===== src/rtl/mem_pkg.sv =====
// -----------------------------------------------------------------------------
// mem_pkg
// Shared definitions for the memory pattern master:
//   - state_t     : master FSM states (IDLE, WR, RD, DONE)
//   - WR_OP/RD_OP : encodings of the wr_rd request pin
//   - pat()       : test pattern, seed + address modulo 2^32. Callers truncate
//                   the result to their data width, so any WIDTH <= 32 works.
// -----------------------------------------------------------------------------
package mem_pkg;

  typedef enum logic [1:0] {
    IDLE = 2'd0,
    WR   = 2'd1,
    RD   = 2'd2,
    DONE = 2'd3
  } state_t;

  localparam logic WR_OP = 1'b1;
  localparam logic RD_OP = 1'b0;

  // The low WIDTH bits of the 32-bit sum equal (seed + addr) mod 2^WIDTH.
  function automatic logic [31:0] pat(input logic [31:0] seed, input logic [31:0] addr);
    return seed + addr;
  endfunction

endpackage


===== src/rtl/mem_stall_watchdog.sv =====
// -----------------------------------------------------------------------------
// mem_stall_watchdog
// Counts consecutive stall cycles. The count saturates at TIMEOUT_CYCLES.
// Ports:
//   clk     in  clock, rising edge
//   res     in  synchronous active-low reset
//   en      in  stall this cycle (valid && !ready)
//   clear   in  restart the count (beat completed, or master idle)
//   expired out count has reached TIMEOUT_CYCLES
// -----------------------------------------------------------------------------
module mem_stall_watchdog #(
  parameter int TIMEOUT_CYCLES = 64
) (
  input  logic clk,
  input  logic res,
  input  logic en,
  input  logic clear,
  output logic expired
);

  localparam int CW = $clog2(TIMEOUT_CYCLES + 1);

  logic [CW-1:0] r_cnt;

  // Stall counter: clear has priority; saturate at the limit.
  always_ff @(posedge clk) begin
    if (!res) begin
      r_cnt <= '0;
    end else if (clear) begin
      r_cnt <= '0;
    end else if (en && (r_cnt != CW'(TIMEOUT_CYCLES))) begin
      r_cnt <= r_cnt + CW'(1);
    end else begin
      r_cnt <= r_cnt;
    end
  end

  assign expired = (r_cnt == CW'(TIMEOUT_CYCLES));

endmodule


===== src/rtl/mem_pattern_master.sv =====
// -----------------------------------------------------------------------------
// mem_pattern_master
// Self-checking memory initiator. After a start pulse it writes pat(a) to every
// address 0..DEPTH-1, then reads each address back and compares. It reports the
// mismatch count and the first failing address.
//
// Optional build macro: MEM_MASTER_TIMEOUT_EN. When defined, the master aborts
// to DONE (and sets timeout) after TIMEOUT_CYCLES stalled cycles. When not
// defined, the master waits on ready indefinitely and timeout stays 0.
//
// Ports:
//   clk, res           clock and synchronous active-low reset
//   start, seed        start request (sampled in IDLE) and pattern seed
//   wr_rd, addr, wdata request: direction (1 = write), address, write data
//   valid / ready      handshake; a beat completes when both are high
//   rdata              read data, sampled on a read beat
//   busy, done         busy in every state except IDLE; done is a 1-cycle end pulse
//   err_cnt            number of read mismatches
//   first_err_addr     address of the first mismatch
//   timeout            sticky flag: the last test aborted on a stall
// -----------------------------------------------------------------------------
module mem_pattern_master
  import mem_pkg::*;
#(
  parameter int WIDTH          = 8,
  parameter int DEPTH          = 16,
  parameter int ADDR_WIDTH     = 4,
  parameter int TIMEOUT_CYCLES = 64
) (
  input  logic                  clk,
  input  logic                  res,
  input  logic                  start,
  input  logic [WIDTH-1:0]      seed,
  output logic                  wr_rd,
  output logic [ADDR_WIDTH-1:0] addr,
  output logic [WIDTH-1:0]      wdata,
  input  logic [WIDTH-1:0]      rdata,
  output logic                  valid,
  input  logic                  ready,
  output logic                  busy,
  output logic                  done,
  output logic [ADDR_WIDTH:0]   err_cnt,
  output logic [ADDR_WIDTH-1:0] first_err_addr,
  output logic                  timeout
);

  state_t                r_state;
  logic [WIDTH-1:0]      r_seed_q;
  logic                  r_wr_rd;
  logic [ADDR_WIDTH-1:0] r_addr;
  logic [WIDTH-1:0]      r_wdata;
  logic                  r_valid;
  logic                  r_busy;
  logic                  r_done;
  logic [ADDR_WIDTH:0]   r_err_cnt;
  logic [ADDR_WIDTH-1:0] r_first_err_addr;
  logic                  r_timeout;

  logic                  w_beat;
  logic                  w_last;
  logic [ADDR_WIDTH-1:0] w_addr_inc;
  logic [WIDTH-1:0]      w_rd_exp;
  logic [WIDTH-1:0]      w_wdata_next;
  logic                  w_expired;

  assign w_beat       = r_valid && ready;
  assign w_last       = (r_addr == ADDR_WIDTH'(DEPTH - 1));
  assign w_addr_inc   = r_addr + ADDR_WIDTH'(1);
  assign w_rd_exp     = WIDTH'(pat(32'(r_seed_q), 32'(r_addr)));
  assign w_wdata_next = WIDTH'(pat(32'(r_seed_q), 32'(w_addr_inc)));

`ifdef MEM_MASTER_TIMEOUT_EN
  logic w_stall;
  logic w_wd_clear;

  assign w_stall    = r_valid && !ready;
  // The count also restarts while idle, so a previous abort cannot leak
  // into the next test.
  assign w_wd_clear = w_beat || !r_busy;

  mem_stall_watchdog #(
    .TIMEOUT_CYCLES (TIMEOUT_CYCLES)
  ) u_watchdog (
    .clk     (clk),
    .res     (res),
    .en      (w_stall),
    .clear   (w_wd_clear),
    .expired (w_expired)
  );
`else
  // Never expires. The comparison is constant 0 for any legal limit.
  assign w_expired = (TIMEOUT_CYCLES < 0);
`endif

  // Master FSM and all registered outputs.
  always_ff @(posedge clk) begin
    if (!res) begin
      r_state          <= IDLE;
      r_seed_q         <= '0;
      r_wr_rd          <= 1'b0;
      r_addr           <= '0;
      r_wdata          <= '0;
      r_valid          <= 1'b0;
      r_busy           <= 1'b0;
      r_done           <= 1'b0;
      r_err_cnt        <= '0;
      r_first_err_addr <= '0;
      r_timeout        <= 1'b0;
    end else begin
      r_done <= 1'b0;
      case (r_state)
        IDLE: begin
          if (start) begin
            r_state          <= WR;
            r_seed_q         <= seed;
            r_err_cnt        <= '0;
            r_first_err_addr <= '0;
            r_timeout        <= 1'b0;
            r_valid          <= 1'b1;
            r_busy           <= 1'b1;
            r_wr_rd          <= WR_OP;
            r_addr           <= '0;
            r_wdata          <= WIDTH'(pat(32'(seed), 32'd0));
          end else begin
            r_state <= IDLE;
          end
        end
        WR: begin
          if (w_beat) begin
            if (w_last) begin
              r_state <= RD;
              r_wr_rd <= RD_OP;
              r_addr  <= '0;
              r_wdata <= '0;
            end else begin
              r_addr  <= w_addr_inc;
              r_wdata <= w_wdata_next;
            end
          end else if (w_expired) begin
            r_state   <= DONE;
            r_valid   <= 1'b0;
            r_done    <= 1'b1;
            r_timeout <= 1'b1;
          end else begin
            r_state <= WR;
          end
        end
        RD: begin
          if (w_beat) begin
            if (rdata != w_rd_exp) begin
              r_err_cnt <= r_err_cnt + (ADDR_WIDTH + 1)'(1);
              if (r_err_cnt == '0) begin
                r_first_err_addr <= r_addr;
              end else begin
                r_first_err_addr <= r_first_err_addr;
              end
            end else begin
              r_err_cnt <= r_err_cnt;
            end
            if (w_last) begin
              r_state <= DONE;
              r_valid <= 1'b0;
              r_done  <= 1'b1;
              r_addr  <= '0;
            end else begin
              r_addr <= w_addr_inc;
            end
          end else if (w_expired) begin
            r_state   <= DONE;
            r_valid   <= 1'b0;
            r_done    <= 1'b1;
            r_timeout <= 1'b1;
          end else begin
            r_state <= RD;
          end
        end
        DONE: begin
          r_state <= IDLE;
          r_busy  <= 1'b0;
        end
        default: begin
          r_state <= IDLE;
          r_valid <= 1'b0;
          r_busy  <= 1'b0;
        end
      endcase
    end
  end

  assign wr_rd          = r_wr_rd;
  assign addr           = r_addr;
  assign wdata          = r_wdata;
  assign valid          = r_valid;
  assign busy           = r_busy;
  assign done           = r_done;
  assign err_cnt        = r_err_cnt;
  assign first_err_addr = r_first_err_addr;
  assign timeout        = r_timeout;

endmodule

===== config.mk =====
export PLATFORM = ihp-sg13g2
export DESIGN_NAME = mem_pattern_master
export DESIGN_NICKNAME = d
export VERILOG_FILES = /design/src/rtl/mem_pkg.sv /design/src/rtl/mem_stall_watchdog.sv /design/src/rtl/mem_pattern_master.sv
export SDC_FILE = /design/constraint.sdc
export NUM_CORES = 1
export LEC_CHECK = 0
export BUFFER_PORTS_ARGS = -buffer_cell sg13g2_buf_1
export CELL_PAD_IN_SITES_DETAIL_PLACEMENT = 1
export CELL_PAD_IN_SITES_GLOBAL_PLACEMENT = 2
export CORE_MARGIN = 20
export CORE_UTILIZATION = 36
export CTS_CLUSTER_DIAMETER = 40
export DETAILED_ROUTE_END_ITERATION = 12
export PLACE_DENSITY_LB_ADDON = 0.25
export SETUP_SLACK_MARGIN = 0.05
export SLEW_MARGIN = 20
export SYNTH_ARGS = -nofsm -noshare
export SYNTH_HDL_FRONTEND = slang
export SYNTH_HIERARCHICAL = 1
export SYNTH_SLANG_ARGS = --single-unit

===== constraint.sdc =====
create_clock -name clk -period 1.9 [get_ports clk]
set_input_delay 0.57 -clock clk [delete_from_list [all_inputs] [get_ports clk]]
set_output_delay 0.57 -clock clk [all_outputs]
set_load 0.03 [all_outputs]

# Word-level counts from Yosys, hierarchy flattened
# Cells that the tools add are included.
# Widths: inputs -> output; s select.
[op_classes]
n_addsub = 4
eq_ne = 15
reduce_logical = 18
muxes = 29
[op_table]
columns = ["op", "n"]
rows = [
  ["$mux 4", 6],
  ["$mux 8", 3],
  ["$add 8x4->8", 2],
  ["$pmux 4 s2", 2],
  ["$pmux 8 s2", 1],
  ["$mux 5", 3],
  ["$ne 2x2->1 const B", 7],
  ["$reduce_and 4->1", 3],
  ["$pmux 5 s2", 1],
  ["$reduce_and 3->1", 3],
  ["$mux 2", 4],
  ["$ne 8x8->1", 1],
  ["$pmux 2 s4", 1],
  ["$reduce_bool 2->1", 4],
  ["$ne 3x3->1 const B", 2],
  ["$pmux 1 s2", 3],
  ["$reduce_and 2->1", 3],
  ["$add 5x1->5 const B", 1],
  ["$logic_not 5->1", 1],
  ["$mux 1", 5],
  ["$reduce_and 5->1", 1],
  ["$add 4x1->4 const B", 1],
  ["$eq 2x2->1 const B", 2],
  ["$eq 4x4->1 const B", 1],
  ["5 further kinds", 5],
]
[totals]
reg_bits = 35
wordCells = 76
inputBits = 20
output_inout_bits = 26

# Longest topological paths before layout
# Gate-level depths: netlist (run 1).
[depth]
depth_word = 5
ltp_mapped = 11
depth_no_buf = 8

# Worst setup path after synthesis (run 1)
# Ideal clock, no wire load.
[synth_path]
path_kind = "input -> register"
from = "input rdata[5]"
to = "register r_err_cnt[1], in the netlist err_cnt[1]"
required_ns = 1.774
setup_slack_ns = 0.237
cell_stages = 9
arrival_time_ns = 1.537
n_path_buf = 2
setup_ns = 0.126
cell_sequence = "xor2_1 -> mux2_1 -> or3_1 -> a221oi_1 -> a21o_1 -> buf_8 -> buf_16 -> o21ai_1 -> a21oi_1"
[synth_via]
elab_chain_len = 3
[synth_lines]
columns = ["element", "line", "source"]
rows = [
  ["start, declared", "mem_pattern_master.sv:37", "input logic [WIDTH-1:0] rdata,"],
  ["$ne 8x8->1", "mem_pattern_master.sv:150", "if (rdata != w_rd_exp) begin"],
  ["$ne 2x2->1 (no line)", "-", ""],
  ["$reduce_and 4->1 (no line)", "-", ""],
  ["end signal, assigned", "mem_pattern_master.sv:151", "r_err_cnt <= r_err_cnt + (ADDR_WIDTH + 1)'(1);"],
  ["end signal, assigned", "mem_pattern_master.sv:158", "r_err_cnt <= r_err_cnt;"],
  ["end, declared", "mem_pattern_master.sv:55", "logic [ADDR_WIDTH:0] r_err_cnt;"],
]
# Every way passes these cells.
# A chain may end at the register's enable or synchronous reset.

# Final worst setup path (run 1)
[layout_path]
from = "input rdata[5]"
to = "register r_first_err_addr[0], in the netlist first_err_addr[0]"
[layout_via]
elab_chain_len = 3
[layout_lines]
columns = ["element", "line", "source"]
rows = [
  ["$ne 8x8->1", "mem_pattern_master.sv:150", ""],
  ["$ne 2x2->1 (no line)", "-", ""],
  ["$reduce_and 5->1 (no line)", "-", ""],
  ["end signal, assigned", "mem_pattern_master.sv:153", "r_first_err_addr <= r_addr;"],
  ["end signal, assigned", "mem_pattern_master.sv:155", "r_first_err_addr <= r_first_err_addr;"],
  ["end, declared", "mem_pattern_master.sv:56", "logic [ADDR_WIDTH-1:0] r_first_err_addr;"],
]
# Every way passes these cells.

==> out/qor.yml, run 1 <==
drv_fanout: 0
cp-end-kind: "flip-flop"
cts.sinks: 35
post-place-ws_ns: 0.0327
cp.arrival_ns: 1.74
final_cell_mix: "buf_1, dfrbpq_1, tiehi"
relSlewSlack_pct: 85.1
worst_pin_slew_ns: 0.373
seqCellArea_sq_um: 1710
clk_latency_ns: 0.23
hold_buffers: 0
die_area_sq_um: 21400
cts_max_level: 3
fillers: 808
fin_skew_ns: 0.00363
n_antenna_cell: 0
cts_tree: "done"
r2r-end: "wdata[7]"
io_buffers: 44
io_pins: 46
wl_metal4_um: 81
fin_crit_sh_pct: 86.2
drt_pass1_iterations: 4
cap_violations: 0
grt_use_total_pct: 6.19
final_common_cell: "buf_1"
num_rows: 27
r2r_start: "addr[0]"
cp.required_ns: 2.00
worst_r2r_path_depth: 9
critPathKind: "input pin to flip-flop"
die_h_um: 146
metal3_length_mm: 3.95
antenna_found_initial: 0
numCtsBuffers: 9
root_buffer: "buf_4"
yosysTopAreaCellShare_pct: 42.1
syn_inst: 277
initial_core_util_pct: 37.6
critPathCapture: "first_err_addr[0]"
syn_area_sq_um: 4070
multi_input_area_sq_um: 2110
hold_slack_ns: 0.294
setup_ws_ns: 0.263
cts.repair.resized: 0
setup.worst_path.start: "rdata[5]"
ys_ff_latch: 35
grt_pass1_vias: 2261
placed_cell_area_sq_um: 4640
grt_overflow: 0
setup_viol: 0
seq_area_frac_synth_pct: 42.1
viasPerCell: 5.47
status: "complete, no violations"
wl_mm: 9.23
fmax_ghz: 0.611
drt-metal2-wl_mm: 5.20
drive_above_1_share_pct: 3.71
synth_area_leaders: "dfrbpq_1, a21oi_1, o21ai_1"
critPathLaunchType: "input pin"
wl_per_cell_um: 24.5
routabilityCongestion: 0.495
rsz0062_at_grt: "false"
min_path_type: "flip-flop to flip-flop"
place_hpwl_mm: 7.49
netlist-cell-type-count: 32
clk_path_buf_depth: 2
cts_setup_buffers: 0
ant_nets: 0
drt_iter0_markers: 110
ys_warn_count: 3
setup_tns_ns: 0
rrSetupSlack_ns: 0.27
yosysTopAreaCell: "dfrbpq_1"
finalHoldViolations: 0
clk_pin_slew_ns: 0.04
vdd_drop_max_mv: 6.17
min_period_ns: 1.64
power_density_nw_per_um2: 334
fin_nets: 394
core_sq_um: 10800
vias: 2063
die_w_um: 146
slew_viol_final: 0
area_growth_pct: 17.7
grt_max_degree: 9
leakage_nw: 356
design_area_sq_um: 4800
drc: 0
synth_area_per_cell_sq_um: 14.7
hp-start: "wdata[3]"
grt_pass1_wl_mm: 14.8
n_tap_cell: 0
crit_fanout: 5
power breakdown:
part / switching, mW / internal, mW
Sequential: 0.0157 / 1.03
Combinational: 0.115 / 0.0650
Clock: 0.193 / 0.182
state kept, by name, indices dropped and copies added (netlist names):
register and flops:
wdata 8, busy 1, wr_rd 1, err_cnt 5, done 1, addr 4, r_seed_q 8, first_err_addr 4
r_state 2, valid 1
how the worst min path moves through the flow:
| stage | to | cells after the start |
|---|---|---|
| 3_3_place_gp | wdata[3] | 2 |
| 3_5_place_dp | wdata[3] | 2 |
| 5_1_grt | wdata[3] | 2 |
| 4_1_cts | wdata[3] | 2 |
| 6_report | wdata[3] | 2 |
| 2_1_floorplan | r_seed_q[7] | 2 |
layout make-up:
| class | instances | share of cell area (%) |
|---|---|---|
| clock buffers | 9 | 2.72 |
| tie cells | 36 | 5.45 |
| repair buffers | 66 | 10.7 |
| flip-flops and latches | 35 | 35.8 |
| inverters | 8 | 0.908 |
| clock inverters | 5 | 0.568 |
| multi-input cells | 218 | 43.9 |
layer usage:
metal / vias to the layer above / share of wire (%) / track usage (%)
Metal5: - / 0 / 0
Metal4: 0 / 0.88 / 0
Metal3: 13 / 43 / 9.68
Metal2: 909 / 56 / 15.8
Metal1: 1141 / - / -
Yosys cell counts (all sizes together):
cell    instances
dfrbpq         35
nand2          32
or3             1
xor2            7
xnor2          12
a221oi          7
a21oi          34
a21o            3
and3            1
nor2           33
nand3b          1
and2           11
nand4           1
tielo           1
a22oi           6
nor4            3
nor2b           4
inv             8
mux2            4
or2             3
or4             3
nor3            6
tiehi           1
buf            14
nand3           8
nand2b          8
o21ai          30
through the flow:
stage	total power [mW]	util (%)	cells
after global routing	1.67	44.3	377
after global placement	1.24	42.8	363
after detailed placement	1.24	42.8	363
after CTS	1.62	44.3	377
final	1.60	44.3	377
after floorplan	1.19	-	311
critical path, cell delays in order:
cell      delay [ns]
buf_1           0.06
xor2_1          0.13
mux2_1          0.18
or3_1           0.13
a221oi_1        0.18
a21o_1          0.22
buf_1           0.14
o21ai_1         0.08
o21ai_1         0.04
cell families after synthesis:
| family | share of synthesized area [%] |
|---|---|
| simple gates | 23.7 |
| compound gates | 19.4 |
| flops | 42.1 |
| buf+inv | 5.84 |
| xor+xnor | 6.77 |
| mux | 1.78 |
| other cells | 0.356 |
Note: power is estimated with default switching activity, not from simulation.
==> run 2, diff against run 1 <==
==> constraint.sdc (replaced) <==
create_clock -name clk -period 1.9 [get_ports clk]
set_input_delay 0.38 -clock clk [delete_from_list [all_inputs] [get_ports clk]]
set_output_delay 0.38 -clock clk [all_outputs]
set_load 0.03 [all_outputs]
==> run 2 against run 1 <==
Total power fell by 0.40%. Worst hold slack got worse by 0.0014 ns. Sequential power hardly changed. Clock power hardly changed. Register-to-register slack about the same. Via count up 1.6%. Count of clock-buffer cells in the layout unchanged. Fmax up 0.75%. Critical path type is now flip-flop to flip-flop. Critical endpoint is now err_cnt[2].
==> out/qor.yml, run 2 (synthesized netlist as in run 1, its figures left out) <==
status: "complete, no violations"
n_antenna_cell: 0
io_pins: 46
worst_pin_slew_ns: 0.313
hold_slack_ns: 0.293
core_sq_um: 10800
post-place-ws_ns: 0.119
vdd_drop_max_mv: 4.37
total_power_mw: 1.60
die_w_um: 146
critPathLaunchType: "flip-flop"
cp-end-kind: "flip-flop"
fin_skew_ns: 0.00644
r2r_start: "addr[1]"
fmax_ghz: 0.615
fin_crit_sh_pct: 85.5
hold_path_end: "wdata[3]"
antenna_found_initial: 0
grt_overflow: 0
die_h_um: 146
hp-start: "wdata[3]"
grt_pass1_wl_mm: 14.9
setup_tns_ns: 0
place_hpwl_mm: 7.52
slew_viol_final: 0
clk_path_buf_depth: 2
routabilityCongestion: 0.495
numCtsBuffers: 9
cts_max_level: 3
fin_nets: 392
wl_mm: 9.33
grt_max_degree: 9
grt_pass1_vias: 2280
power_density_nw_per_um2: 335
cap_violations: 0
drc: 0
cts_setup_buffers: 0
num_rows: 27
drv_fanout: 0
cts.repair.resized: 0
rrSetupSlack_ns: 0.27
cts.sinks: 35
fillers: 825
root_buffer: "buf_4"
viasPerCell: 5.59
ant_nets: 0
drt_pass1_iterations: 4
finalHoldViolations: 0
relSlewSlack_pct: 87.5
clk_pin_slew_ns: 0.04
vias: 2096
area_growth_pct: 17.1
wl_per_cell_um: 24.9
hold_buffers: 0
cts_tree: "done"
whs_path_depth: 2
drt_iter0_markers: 118
die_area_sq_um: 21400
setup_ws_ns: 0.275
clk_latency_ns: 0.23
leakage_nw: 353
n_tap_cell: 0
min_path_type: "flip-flop to flip-flop"
drive_above_1_share_pct: 4.00
io_buffers: 44
r2r-end: "err_cnt[2]"
cp.required_ns: 2.01
initial_core_util_pct: 37.6
final_cell_mix: "buf_1, dfrbpq_1, tiehi"
rsz0062_at_grt: "false"
critPathKind: "flip-flop to flip-flop"
final_common_cell: "buf_1"
cp.arrival_ns: 1.73
worst_r2r_path_depth: 9
crit_fanout: 8
setup_viol: 0
grt_use_total_pct: 6.29
min_period_ns: 1.63
## run 2: changes by cell type in the layout (fill, tap and decap cells not counted), sizes merged
cell,delta
buf,-2
## run 2: where the power goes
group	switching [mW]	internal [mW]	total (mW)
Sequential	0.0165	1.03	1.05
Combinational	0.114	0.0620	0.176
Clock	0.190	0.181	0.372
## run 2: per-stage QoR
step	util, %	area (sq um)	std cells
after floorplan	-	4320	311
after global placement	42.6	4610	361
after detailed placement	42.6	4610	361
after CTS	44.0	4770	375
after global routing	44.0	4770	375
final	44.0	4770	375
## run 2: layout make-up
type	instances	area, sq um	area share [%]
flip-flops and latches	35	1710	36.0
clock inverters	5	27.2	0.571
repair buffers	64	483	10.1
multi-input cells	218	2110	44.2
clock buffers	9	131	2.74
inverters	8	43.5	0.913
tie cells	36	261	5.48
## run 2: metal layers
layer	part of all wire, %	wire (um)	track usage [%]
Metal5	0	0	0
Metal3	42	3930	9.23
Metal2	57	5340	16.9
Metal4	0.64	60	0
## run 2: worst max path at each step
stage	from	end	slack [ns]
2_1_floorplan	addr[1]	err_cnt[1]	0.36
3_3_place_gp	rdata[5]	err_cnt[1]	0.18
3_5_place_dp	rdata[5]	err_cnt[2]	0.12
4_1_cts	addr[0]	err_cnt[2]	0.18
5_1_grt	addr[0]	err_cnt[2]	0.09
6_report	addr[1]	err_cnt[2]	0.27
## run 2: critical path, cell delays in order, from the launching register on
cell and delay, ns:
dfrbpq_1 0.27, xnor2_1 0.20, xnor2_1 0.16, mux2_1 0.19, a21oi_1 0.09, nor2_1 0.05, a21o_2 0.19, buf_8 0.11
or4_1 0.16, a21oi_1 0.08
==> run 3, diff against run 2 <==
--- a/config.mk
+++ b/config.mk
@@ -12,6 +12,7 @@
 export CORE_UTILIZATION = 36
 export CTS_CLUSTER_DIAMETER = 40
 export DETAILED_ROUTE_END_ITERATION = 12
+export MAX_ROUTING_LAYER = Metal4
 export PLACE_DENSITY_LB_ADDON = 0.25
 export SETUP_SLACK_MARGIN = 0.05
 export SLEW_MARGIN = 20
==> run 3 against run 2 <==
Worst setup slack worse by 0.0019 ns. Combinational power about the same. First-iteration DRC count decreased by 24%. Total power about the same. Core utilization is the same. Via count increased by 0.52%. Critical path depth unchanged. Critical path type unchanged. Largest power group unchanged.
==> out/qor.yml, run 3 (synthesized netlist as in run 1, its figures left out) <==
status: "complete, no violations"
num_rows: 27
combPwrFrac_pct: 11.0
clk_path_buf_depth: 2
setup_tns_ns: 0
grt_pass1_vias: 2301
final_common_cell: "buf_1"
io_pins: 46
cp.required_ns: 2.01
slew_viol_final: 0
die_h_um: 146
wl_mm: 9.37
drv_fanout: 0
rrSetupSlack_ns: 0.27
r2r_start: "addr[1]"
worst_r2r_path_depth: 9
fin_crit_sh_pct: 85.6
p_sw_mw: 0.321
cp-end-kind: "flip-flop"
routabilityCongestion: 0.609
r2r-end: "err_cnt[2]"
design_area_sq_um: 4770
drt-metal2-wl_mm: 5.33
die_w_um: 146
worst_pin_slew_ns: 0.304
critPathCapture: "err_cnt[2]"
grt_use_total_pct: 8.76
drt_iter0_markers: 90
cts_tree: "done"
cp.arrival_ns: 1.73
cts.sinks: 35
n_antenna_cell: 0
placed_cell_area_sq_um: 4610
initial_core_util_pct: 37.6
cts.repair.resized: 0
setup.worst_path.start: "addr[1]"
metal3_length_mm: 3.93
seqPwrFrac_pct: 65.6
final_cell_mix: "buf_1, dfrbpq_1, tiehi"
die_area_sq_um: 21400
rsz0062_at_grt: "false"
clk_pin_slew_ns: 0.04
area_growth_pct: 17.1
core_sq_um: 10800
cts_max_level: 3
clk_latency_ns: 0.23
switching_share_pct: 20.1
multi_input_area_sq_um: 2110
min_period_ns: 1.63
hold_buffers: 0
fmax_ghz: 0.615
fin_skew_ns: 0.00630
critPathKind: "flip-flop to flip-flop"
wl_per_cell_um: 25.0
viasPerCell: 5.62
drc: 0
fillers: 825
seqCellArea_sq_um: 1710
antenna_found_initial: 0
leakage_nw: 353
io_buffers: 44
setup_viol: 0
fin_nets: 392
wl_metal4_um: 107
finalHoldViolations: 0
crit_fanout: 8
grt_max_degree: 9
ant_nets: 0
relSlewSlack_pct: 87.9
cts_setup_buffers: 0
drt_pass1_iterations: 4
grt_pass1_wl_mm: 14.9
p_int_mw: 1.27
vias: 2107
drive_above_1_share_pct: 4.00
p_clk_share_pct: 23.3
n_tap_cell: 0
cap_violations: 0
critPathLaunchType: "flip-flop"
power_density_nw_per_um2: 335
numCtsBuffers: 9
vdd_drop_max_mv: 4.34
root_buffer: "buf_4"
place_hpwl_mm: 7.52
min_path_type: "flip-flop to flip-flop"
grt_overflow: 0
==> run 3: cell counts in the layout (fill, tap and decap cells not counted) <==
No cell type changed its count.
==> run 3: final cells by class <==
class,count,share of cell area (%)
Clock inverter,5,0.571
Tie cell,36,5.48
Clock buffer,9,2.74
Timing Repair Buffer,64,10.1
Sequential cell,35,36.0
Inverter,8,0.913
Multi-Input combinational cell,218,44.2
==> run 3: through the flow <==
stage	worst slack [ns]	total power, mW	hold WS [ns]	cells	util [%]
floorplan	0.361	1.19	0.306	311	-
global placement	0.183	1.23	0.284	361	42.6
detailed placement	0.119	1.24	0.290	361	42.6
CTS	0.178	1.61	0.301	375	44.0
global route	0.0950	1.67	0.306	375	44.0
finish	0.273	1.60	0.293	375	44.0
==> run 3: worst max-delay path, stage by stage (launching register included) <==
cell and delay (ns):
dfrbpq_1 0.27, xnor2_1 0.20, xnor2_1 0.16, mux2_1 0.19, a21oi_1 0.09, nor2_1 0.05
a21o_2 0.20, buf_8 0.11, or4_1 0.16, a21oi_1 0.08
==> run 3: power by group through the flow <==
| stage | sequential, mW | combinational, mW | clock (mW) |
|---|---|---|---|
| 3_5_place_dp | 1.06 | 0.176 | 0 |
| 2_1_floorplan | 1.07 | 0.112 | 0 |
| 6_report | 1.05 | 0.176 | 0.372 |
| 5_1_grt | 1.05 | 0.197 | 0.423 |
| 3_3_place_gp | 1.06 | 0.174 | 0 |
| 4_1_cts | 1.05 | 0.177 | 0.388 |
==> run 3: how the worst min path moves through the flow <==
stage                           start          end  slack [ns]  cells after the start
after floorplan           r_seed_q[7]  r_seed_q[7]        0.31                      2
after global placement       wdata[3]     wdata[3]        0.28                      2
after detailed placement     wdata[3]     wdata[3]        0.29                      2
after CTS                    wdata[3]     wdata[3]        0.30                      2
after global routing          seed[7]  r_seed_q[7]        0.31                      3
final                        wdata[3]     wdata[3]        0.29                      2
==> run 3: routing by layer <==
layer / part of all wire [%] / up-vias / track usage, %
Metal5: 0 / - / -
Metal1: - / 1138 / -
Metal4: 1.1 / 0 / 0
Metal3: 42 / 19 / 9.22
Metal2: 57 / 950 / 16.9
